`src/rtl/crc12_pkg.sv`:
```
// Shared constants, pipe state encoding and the byte-wise CRC-12 step
// (poly 0x80F, init 0xFFF, MSB-first, no reflection, no final XOR).
package crc12_pkg;

    localparam int               CRC12_WIDTH = 12;
    localparam logic [11:0]      CRC12_POLY  = 12'h80F;
    localparam logic [11:0]      CRC12_INIT  = 12'hFFF;

    typedef enum logic [1:0] {
        EMPTY = 2'd0,
        ONE   = 2'd1,
        FULL  = 2'd2
    } pipe_state_e;

    function automatic logic [CRC12_WIDTH-1:0] crc12_byte(
        input logic [CRC12_WIDTH-1:0] crc,
        input logic [7:0]             data
    );
        logic [CRC12_WIDTH-1:0] c;
        logic                   fb;
        c = crc;
        for (int i = 7; i >= 0; i--) begin
            fb = c[CRC12_WIDTH-1] ^ data[i];
            c  = {c[CRC12_WIDTH-2:0], 1'b0};
            if (fb) begin
                c = c ^ CRC12_POLY;
            end
        end
        return c;
    endfunction

endpackage

```
`src/rtl/crc12_rx_check.sv`:
```
// Receive-side CRC-12 checker: strips the 2-byte CRC trailer, forwards payload
// with ready/valid and pulses ok/err per frame. Optional counters: CRC12_RX_STATS_EN.
//
// state | meaning
// EMPTY | delay pipe holds no bytes
// ONE   | b0 valid
// FULL  | b0 and b1 valid; next accepted byte pushes b0 out
module crc12_rx_check
    import crc12_pkg::*;
#(
    parameter int DATA_WIDTH = 8,
    parameter int CRC_WIDTH  = 12
) (
    input  logic                  clk,
    input  logic                  arstn,
    input  logic                  s_valid,
    output logic                  s_ready,
    input  logic [DATA_WIDTH-1:0] s_data,
    input  logic                  s_last,
    output logic                  m_valid,
    input  logic                  m_ready,
    output logic [DATA_WIDTH-1:0] m_data,
    output logic                  m_last,
    output logic                  crc_ok,
    output logic                  crc_err,
    output logic                  runt,
    output logic [CRC_WIDTH-1:0]  crc_value
`ifdef CRC12_RX_STATS_EN
    ,
    output logic [15:0]           ok_cnt,
    output logic [15:0]           err_cnt
`endif
);

    pipe_state_e           r_state;
    pipe_state_e           w_state_nxt;
    logic [DATA_WIDTH-1:0] r_b0;
    logic [DATA_WIDTH-1:0] r_b1;
    logic [CRC_WIDTH-1:0]  r_crc_acc;
    logic                  r_m_valid;
    logic [DATA_WIDTH-1:0] r_m_data;
    logic                  r_m_last;
    logic                  r_crc_ok;
    logic                  r_crc_err;
    logic                  r_runt;
    logic [CRC_WIDTH-1:0]  r_crc_value;

    logic                  w_accept;
    logic                  w_emit;
    logic                  w_frame_end;
    logic                  w_runt_end;
    logic                  w_pass;
    logic [CRC_WIDTH-1:0]  w_final;

    // Stall only when a push would have nowhere to go; independent of s_valid.
    assign s_ready = (r_state != FULL) | ~r_m_valid | m_ready;

    always_ff @(posedge clk or negedge arstn) begin
        if (!arstn) begin
            r_state <= EMPTY;
        end else begin
            r_state <= w_state_nxt;
        end
    end

    always_comb begin
        w_state_nxt = r_state;
        if (w_accept) begin
            if (s_last) begin
                w_state_nxt = EMPTY;
            end else begin
                case (r_state)
                    EMPTY:   w_state_nxt = ONE;
                    ONE:     w_state_nxt = FULL;
                    FULL:    w_state_nxt = FULL;
                    default: w_state_nxt = EMPTY;
                endcase
            end
        end
    end

    always_comb begin
        w_accept    = s_valid & s_ready;
        w_emit      = w_accept & (r_state == FULL);
        w_frame_end = w_emit & s_last;
        w_runt_end  = w_accept & s_last & (r_state != FULL);
        w_final     = crc12_byte(r_crc_acc, r_b0);
        w_pass      = (w_final == {r_b1[3:0], s_data}) & (r_b1[7:4] == 4'h0);
    end

    always_ff @(posedge clk or negedge arstn) begin
        if (!arstn) begin
            r_b0        <= '0;
            r_b1        <= '0;
            r_crc_acc   <= CRC12_INIT;
            r_m_valid   <= 1'b0;
            r_m_data    <= '0;
            r_m_last    <= 1'b0;
            r_crc_ok    <= 1'b0;
            r_crc_err   <= 1'b0;
            r_runt      <= 1'b0;
            r_crc_value <= '0;
        end else begin
            if (w_accept && !s_last) begin
                if (r_state == EMPTY) begin
                    r_b0 <= s_data;
                end else if (r_state == ONE) begin
                    r_b1 <= s_data;
                end else begin
                    r_b0 <= r_b1;
                    r_b1 <= s_data;
                end
            end

            if (w_emit && !s_last) begin
                r_crc_acc <= w_final;
            end else if (w_accept && s_last) begin
                r_crc_acc <= CRC12_INIT;
            end

            // A reload in the same cycle as a handshake replaces the byte with no bubble.
            if (w_emit) begin
                r_m_valid <= 1'b1;
                r_m_data  <= r_b0;
                r_m_last  <= s_last;
            end else if (r_m_valid && m_ready) begin
                r_m_valid <= 1'b0;
            end

            r_crc_ok  <= w_frame_end & w_pass;
            r_crc_err <= (w_frame_end & ~w_pass) | w_runt_end;
            r_runt    <= w_runt_end;
            if (w_frame_end) begin
                r_crc_value <= w_final;
            end
        end
    end

    assign m_valid   = r_m_valid;
    assign m_data    = r_m_data;
    assign m_last    = r_m_last;
    assign crc_ok    = r_crc_ok;
    assign crc_err   = r_crc_err;
    assign runt      = r_runt;
    assign crc_value = r_crc_value;

`ifdef CRC12_RX_STATS_EN
    logic [15:0] r_ok_cnt;
    logic [15:0] r_err_cnt;

    always_ff @(posedge clk or negedge arstn) begin
        if (!arstn) begin
            r_ok_cnt  <= '0;
            r_err_cnt <= '0;
        end else begin
            if (r_crc_ok && (r_ok_cnt != 16'hFFFF)) begin
                r_ok_cnt <= r_ok_cnt + 16'd1;
            end
            if (r_crc_err && (r_err_cnt != 16'hFFFF)) begin
                r_err_cnt <= r_err_cnt + 16'd1;
            end
        end
    end

    assign ok_cnt  = r_ok_cnt;
    assign err_cnt = r_err_cnt;
`endif

endmodule

```
`config.mk`:
```
export PLATFORM = asap7
export DESIGN_NAME = crc12_rx_check
export DESIGN_NICKNAME = d
export VERILOG_FILES = /design/src/rtl/crc12_pkg.sv /design/src/rtl/crc12_rx_check.sv
export SDC_FILE = /design/constraint.sdc
export NUM_CORES = 1
export LEC_CHECK = 0
export ABC_AREA = 1
export BUFFER_PORTS_ARGS = -buffer_cell BUFx2_ASAP7_75t_R
export CAP_MARGIN = 20
export CORE_UTILIZATION = 30
export CORNER = TC
export CTS_CLUSTER_SIZE = 24
export DETAILED_ROUTE_END_ITERATION = 12
export MAX_ROUTING_LAYER = M5
export PLACE_DENSITY_LB_ADDON = 0.2
export SYNTH_ARGS = -nofsm -noshare
export SYNTH_HDL_FRONTEND = slang
export SYNTH_SLANG_ARGS = --single-unit
```
`constraint.sdc`:
```
# times in ps, capacitances in fF
create_clock -name clk -period 1020 [get_ports clk]
set_input_delay 102 -clock clk [delete_from_list [all_inputs] [get_ports clk]]
set_output_delay 102 -clock clk [all_outputs]
set_load 2 [all_outputs]
```
* Word level (Yosys, flattened, before mapping)
Index checks and enable logic that the tools add are counted.
Word-level totals: ROM bits 0, bits in writable memories 0, latch bits 0, register bits after elaboration 55, output and inout port bits 26, memories 0, word-level logic and storage cells 74, input bits 13
Operators by class: eq/ne operators 5, divide/modulo/power cells 0, order comparisons 0, reduce and logical (&&, ||, !) cells 12, bitwise gates (word level) 30, $mul 0, add/subtract/negate cells 0, muxes and demuxes 16, shift-type cells 0
Operator list (number):
- 12-bit two-way mux | 10
- 5-bit NOT | 8
- 8-bit two-way mux | 2
- 12-bit equality test | 1
- 1-bit bitwise AND | 8
- 1-bit bitwise XOR | 8
- 1-bit logical AND | 4
- 4-bit logical NOT | 1
- 2-bit != test (second input constant) | 2
- 2-bit case mux with 2 select lines | 1
- 2-bit AND reduction | 2
- 2-bit nonzero test | 2
- 1-bit NOT | 3
- 1-bit bitwise OR | 3
- 2-bit by 1-bit equality test with 1-bit output (second input constant) | 1
- 2-bit equality test (second input constant) | 1
- 2-bit logical NOT | 1
- 1-bit two-way mux | 2
- 2-bit two-way mux | 1
- 2-bit OR reduction | 1
- 1-bit logical NOT | 1

* Logic depth before layout (Yosys ltp)
Gate-level depths: netlist (run 1).
depth after elaboration 21, gate-level depth with buffers 12

* Worst setup path after synthesis (run 1)
OpenSTA, ideal clock, no wires.
kind reg2reg, start point reg r_b0[7], end point reg r_crc_err (netlist: crc_err), slack 677.8 ps, clock period less this slack 342.2 ps, library setup time 25.9 ps, data arrival time 316.3 ps, buffers on the path 0, cell stages (with the launch flop) 11, cells stage by stage DFFASRHQNx1 XOR2x2 XOR2x1 XOR2x1 NAND2x1 NAND3x1 NAND2x1 NAND2x1 NAND3x1 INVx2 AOI21x1
On the way: word-level cells in the longest chain between the ends 21, elaborated cells between the ends (all ways) 28, classes of those cells 1 x eq/ne; 8 x mux; 19 x bitwise
Ends and longest elaborated chain:
- from (decl) | RTL line crc12_rx_check.sv:37 | logic [DATA_WIDTH-1:0] r_b0;
- from (signal assigned) | RTL line crc12_rx_check.sv:106 | r_b0 <= s_data;
- from (signal assigned) | RTL line crc12_rx_check.sv:110 | r_b0 <= r_b1;
- 1-bit bitwise XOR * | RTL line crc12_pkg.sv:23 | fb = c[CRC12_WIDTH-1] ^ data[i];
- 12-bit two-way mux * | RTL line crc12_pkg.sv:25 | if (fb) begin
- 1-bit bitwise XOR | RTL line crc12_pkg.sv:23
- 12-bit two-way mux * | RTL line crc12_pkg.sv:25
- 1-bit bitwise XOR | RTL line crc12_pkg.sv:23
- 12-bit two-way mux * | RTL line crc12_pkg.sv:25
- 1-bit bitwise XOR | RTL line crc12_pkg.sv:23
- 12-bit two-way mux * | RTL line crc12_pkg.sv:25
- [5 not listed]
- 12-bit two-way mux * | RTL line crc12_pkg.sv:25
- 1-bit bitwise XOR / 5-bit NOT (equally long branches)
- 12-bit two-way mux * | RTL line crc12_pkg.sv:25
- 12-bit equality test * | RTL line crc12_rx_check.sv:88 | w_pass = (w_final == {r_b1[3:0], s_data}) & (r_b1[7:4] == 4'h0);
- 1-bit bitwise AND * | RTL line crc12_rx_check.sv:88
- 1-bit NOT * | RTL line crc12_rx_check.sv:131 | r_crc_err <= (w_frame_end & ~w_pass) | w_runt_end;
- 1-bit bitwise AND * | RTL line crc12_rx_check.sv:131
- 1-bit bitwise OR * | RTL line crc12_rx_check.sv:131
- to (signal assigned) | RTL line crc12_rx_check.sv:131
- to (decl) | RTL line crc12_rx_check.sv:44 | logic r_crc_err;
Every way passes the cells marked *; elsewhere a longest branch is shown, timed or not. A chain may end at the register's enable or synchronous reset.

* Final worst setup path (run 1)
Same ends and word-level chain as after synthesis.

==> out/qor.yml, run 1 <==
status: "finished clean"
hold_buffers: 0
netlist_area_um2: 46.7
wire_per_inst_um: 1.76
diodes: 0
firstDrtPassIters: 2
yosys.area_share.simple: 0.210
grt_max_degree: 56
p_sw_frac: 0.459
cp-endpoint: "crc_err"
gp_congestion: 0.555
synth_compound_area_frac: 0.171
finalCritPeriodShare: 0.362
arrival_ps: 414
yosysWarningCount: 1
drt-initial-drc-count: 47
gr-usage-all-layers: 0.0716
cts_setup_buffers: 0
drc: 0
drive_above_1_share: 0.216
synth_seq_cells: 55
power_frac_clock: 0.094
die_w_um: 14.5
vias: 2912
core_area_um2: 151
synth_comb_area_leader: "simple AND/OR/NAND/NOR gates"
power.switching_uw: 185
path_class: "reg2reg"
start_util: 0.309
r2r-end: "crc_err"
tightest_slew_ps: 224
placed_area_um2: 53.8
finalMaxSlewViolations: 0
post-route-cell-area_um2: 54.7
grt_pass1_wl_um: 1420
clock_skew_ps: 4.76
drt-vias-per-instance: 5.75
period_needed_ps: 370
ant_nets: 0
grt.overflow.total: 0
htreeDepth: 2
start_kind: "flip-flop"
hold_class: "reg2reg"
clock_path_buffers: 2
synth_xor_area_frac: 0.112
syn_inst: 325
nNetsFinal: 428
fin_util: 0.363
grt_pass1_vias: 2753
wirelength_um: 893
crit_path_end_kind: "flip-flop"
p_int_uw: 218
slew_headroom: 0.299
io_pins: 39
numClockSinks: 55
hold_viol: 0
path_clk_slew_ps: 30
cts_resized: 0
numCtsBuffers: 5
reg2reg_from: "r_b0[7]"
cts-root-buf: "BUFx4"
synthAdderAreaFrac: 0
p_leak_nw: 33.3
path_max_fanout: 5
yosysSeqAreaShare: 0.446
clock.fmax_mhz: 2710
io_buffers: 38
critPathLaunch: "r_b0[7]"
vdd_drop_max_mv: 1.72
die_h_um: 14.5
num_rows: 45
finalSetupTns_ps: 0
yosysUniqueCellTypes: 24
cts_tree: "done"
p_seq_frac: 0.276
rsz0062_at_grt: "no"
clk_latency_ps: 62
drv_cap: 0
rrSetupSlack_ps: 650
avgSynthCellArea_um2: 0.144
worstPathRequired_ps: 1064
hpwl_um: 683
area_growth_pct: 17.2
r2r_cells: 10
die_area_um2: 210
comb_power_share: 0.630
p_per_area_nw_per_um2: 7360
setup_viol: 0
state kept, by name, summed over array words and instances (netlist names):
register and count:
r_state 2, r_b0 8, crc_value 12, r_b1 8, r_crc_acc 12, m_data 8, m_last 1, m_valid 1
crc_err 1, runt 1, crc_ok 1
logic make-up (layout without fill, tap and decap cells):
group | count (synthesis) | in the layout
AOI/OAI and AO/OA | 76 | 76
DFF | 55 | 55
xor gates and xnor gates | 32 | 32
buffers and inverters | 55 | 92
other | 1 | 55
and+or+nand+nor | 106 | 106
through the flow:
step / instances / setup WS (ps) / total power, mW / hold WS [ps]
after floorplan: 379 / 678 / 0.331 / 58.4
after global placement: 498 / 649 / 0.369 / 60.0
after detailed placement: 498 / 648 / 0.369 / 61.1
after CTS: 506 / 649 / 0.407 / 60.3
after global routing: 506 / 638 / 0.423 / 60.2
final: 506 / 650 / 0.403 / 61.1
power by group through the flow:
stage               combinational, mW  sequential [mW]  clock (mW)
floorplan                       0.221            0.110           0
global route                    0.269            0.113      0.0405
finish                          0.254            0.111      0.0377
CTS                             0.257            0.112      0.0389
detailed placement              0.256            0.114           0
global placement                0.256            0.114           0
critical path: stages, from the launching register on:
cell and delay [ps]:
DFFASRHQNx1 86, XOR2x2 48, XOR2x1 33, XOR2x1 35
NAND2x1 29, NAND3x1 23, NAND2x1 30, NAND2x1 16
NAND3x1 27, INVx2 11, AOI21x1 12
layout by cell type (no fill, tap or decap), drive strengths merged, types with 2 or more instances in the layout:
master	synthesis	routed
DFFASRHQN	55	55
TIEHI	1	55
NOR2	51	51
INV	45	46
BUF	10	46
AO21	40	40
NAND2	29	29
XOR2	22	22
AND3	12	12
AOI22	12	12
XNOR2	10	10
AOI21	8	8
AND2	8	8
OA21	8	8
OAI21	6	6
NAND3	5	5
OAI22	2	2
cell type report:
class                   count  area, µm²
multi-input cells         214       23.1
repair buffers             39       2.86
inverters                  45       1.98
flip-flops and latches     55       20.8
tie cells                  55       2.41
well taps                  90       2.62
clock buffers               7      0.889
clock inverters             1     0.0729
fillers                   782       96.2
per-layer routing:
layer	wire length, µm	vias up	track usage
M1	-	1140	-
M2	395	1652	0.130
M3	430	90	0.106
M4	38	30	0.0128
M5	28	0	0.0202
M6	0	0	-
M7	0	-	-
synthesized netlist by cell type (all sizes together):
library cell   n  area share
XOR2          22       0.077
NAND2         29       0.056
XNOR2         10       0.035
NOR3           1      0.0034
AO21          40       0.075
NOR2          51       0.097
AND3          12       0.022
AND2           8       0.015
OA21           8       0.017
TIEHI          1     0.00094
DFFASRHQN     55        0.45
OAI22          2      0.0062
AOI22         12       0.037
AOI21          8       0.020
BUF           10       0.016
INV           45       0.042
OAI21          6       0.015
NAND3          5       0.017
worst min-delay path by stage:
| stage | endpoint | slack [ps] | cells past startpoint | from |
|---|---|---|---|---|
| after global placement | r_crc_acc[4] | 60 | 1 | r_crc_acc[4] |
| after CTS | r_crc_acc[4] | 60 | 1 | r_crc_acc[4] |
| after detailed placement | r_crc_acc[4] | 61 | 1 | r_crc_acc[4] |
| after global routing | r_b1[4] | 60 | 2 | s_data[4] |
| after floorplan | r_crc_acc[4] | 58 | 1 | r_crc_acc[4] |
| final | r_crc_acc[4] | 61 | 1 | r_crc_acc[4] |
(Power assumes the default switching activity.)
==> run 2: changes to the inputs <==
clock period = 380 ps   (was 1020 ps; I/O delays follow)
==> run 2 against run 1 <==
Clock-buffer cell count unchanged. Total power rose to 2.7 times the previous value. Critical path depth unchanged. Worst hold slack worse by 56 ps. Routed wire length up 5.5%. Combinational power rose to 2.8 times the previous value. Cell count up 2.4%. Clock skew down 1.0 ps. First-iteration DRC count up 77%. Largest cell class unchanged. Highest routed layer unchanged.
==> out/qor.yml, run 2 (synthesized netlist as in run 1, its figures left out) <==
cts-root-buf: "BUFx4"  # unchanged
period_needed_ps: 353  # was 370 ps
drv_cap: 0  # unchanged
num_rows: 45  # unchanged
core_area_um2: 151  # unchanged
gp_congestion: 0.592  # was 0.555
wirelength_um: 942  # was 893 µm
wire_per_inst_um: 1.82  # was 1.76 µm
p_leak_nw: 34.6  # was 33.3 nW
drive_above_1_share: 0.238  # was 0.216
power_mw: 1.09  # was 403 µW
vdd_drop_max_mv: 4.93  # was 1.72 mV
crit_path_end_kind: "flip-flop"  # unchanged
clock_path_buffers: 2  # unchanged
rsz0062_at_grt: "no"  # unchanged
status: "finished clean"  # unchanged
die_w_um: 14.5  # unchanged
p_int_uw: 590  # was 218 µW
power_frac_clock: 0.088  # was 0.094
grt.overflow.total: 0  # unchanged
crit_top_cell: "NAND2x1"  # unchanged
hold_class: "in2reg"  # was reg2reg
drt-initial-drc-count: 83  # was 47
placed_area_um2: 54.4  # was 53.8 µm²
io_pins: 39  # unchanged
slew_headroom: 0.479  # was 0.299
tightest_slew_ps: 167  # was 224 ps
diodes: 0  # unchanged
grt_pass1_vias: 2838  # was 2,753
grt_pass1_wl_um: 1530  # was 1420 µm
p_seq_frac: 0.268  # was 0.276
htreeDepth: 2  # unchanged
slowest_delay_ps: 76  # was 86 ps
path_clk_slew_ps: 28  # was 30 ps
arrival_ps: 395  # was 414 ps
ant_nets: 0  # unchanged
die_area_um2: 210  # unchanged
numClockSinks: 55  # unchanged
setup_viol: 0  # unchanged
nNetsFinal: 441  # was 428
path_class: "reg2reg"  # unchanged
gr-usage-all-layers: 0.0765  # was 0.0716
vias: 2975  # was 2,912
finalSetupTns_ps: 0  # unchanged
area_growth_pct: 19.4  # was 17.2%
comb_power_share: 0.644  # was 0.630
p_per_area_nw_per_um2: 19500  # was 7360 nW/µm²
finalMaxSlewViolations: 0  # unchanged
path_max_fanout: 5  # unchanged
worstPathRequired_ps: 422  # was 1064 ps
firstDrtPassIters: 4  # was 2
power.switching_uw: 496  # was 185 µW
hpwl_um: 718  # was 683 µm
die_h_um: 14.5  # unchanged
clock_skew_ps: 3.72  # was 4.76 ps
hold_viol: 0  # unchanged
finalCritPeriodShare: 0.929  # was 0.362
drc: 0  # unchanged
p_sw_frac: 0.457  # was 0.459
start_util: 0.309  # unchanged
cp_slowest_cell: "DFFASRHQNx1"  # unchanged
fill_cells: 781  # was 782
clock.fmax_mhz: 2830  # was 2710 MHz
drt-vias-per-instance: 5.74  # was 5.75
grt_max_degree: 56  # unchanged
io_buffers: 38  # unchanged
clk_latency_ps: 60  # was 62 ps
start_kind: "flip-flop"  # unchanged
crit_path_cell_trace: "XOR2x2 > XOR2x1 > XOR2x1 > NAND2x1 > NAND3x1 > NAND2x1 > NAND2x1 > NAND3x1 > INVx2 > AOI21x1"  # unchanged
post-route-cell-area_um2: 55.8  # was 54.7 µm²
cts_setup_buffers: 0  # unchanged
numCtsBuffers: 5  # unchanged
final_cell_mix: "55 x DFFASRHQNx1, 55 x TIEHIx1, 50 x NOR2x1"  # unchanged
cts_tree: "done"  # unchanged
-- run 2: layout make-up --
| cell class | count | area [µm²] | area share |
|---|---|---|---|
| multi-input combinational | 214 | 23.1 | 0.414 |
| sequential | 55 | 20.8 | 0.374 |
| timing repair buffer | 52 | 3.95 | 0.0708 |
| tap | 90 | 2.62 | 0.0471 |
| tie | 55 | 2.41 | 0.0431 |
| inverter | 45 | 1.98 | 0.0356 |
| clock buffer | 7 | 0.889 | 0.0159 |
-- run 2: worst paths after layout --
check	start	end	slack, ps	cells after the start
setup / recovery	r_crc_acc[11]	crc_err	27	10
hold / removal	s_data[6]	r_b1[6]	5	2
setup reg to reg	r_crc_acc[11]	crc_err	27	10
hold reg to reg	r_crc_acc[4]	r_crc_acc[4]	60	1
max in group asynchronous	arstn	r_crc_acc[0]	300	3
min in group asynchronous	arstn	r_b1[5]	13	3
-- run 2: timing repair --
action | in CTS | in global routing
hold buffers | 4 | 3
resized for setup | 0 | 0
hold endpoints to repair | 13 | 3
-- run 2: critical path: cells and delay by family (launching register included) --
family                    cells  cell delay, ps
and+or+nand+nor               5             120
DFF                           1              76
AOI/OAI and AO/OA             1              11
buffers and inverters         1              11
xor gates and xnor gates      3             115
-- run 2: power groups by stage --
stage,Sequential [mW],Combinational (mW),Clock [mW]
after CTS,0.292,0.707,0.0989
after floorplan,0.296,0.594,0
after detailed placement,0.297,0.704,0
final,0.291,0.700,0.0953
after global placement,0.297,0.701,0
after global routing,0.295,0.743,0.104
-- run 2: layer usage --
metal	routed length, µm	up-vias	part of all wire	GRT usage
M1	-	1163	-	-
M2	404	1671	0.43	0.139
M3	458	111	0.49	0.115
M4	55	30	0.058	0.0181
M5	24	0	0.025	0.0149
M6	0	0	0	-
M7	0	-	0	-
-- run 2: metrics by stage --
step | std cells | hold slack, ps | util | setup slack, ps
4_1_cts | 515 | 0.650 | 0.368 | 25.4
2_1_floorplan | 379 | 11.3 | - | 37.8
6_report | 518 | 5.09 | 0.370 | 26.9
5_1_grt | 518 | 0.986 | 0.370 | 7.93
3_5_place_dp | 504 | 60.3 | 0.360 | 24.5
3_3_place_gp | 504 | 60.0 | 0.360 | 29.7
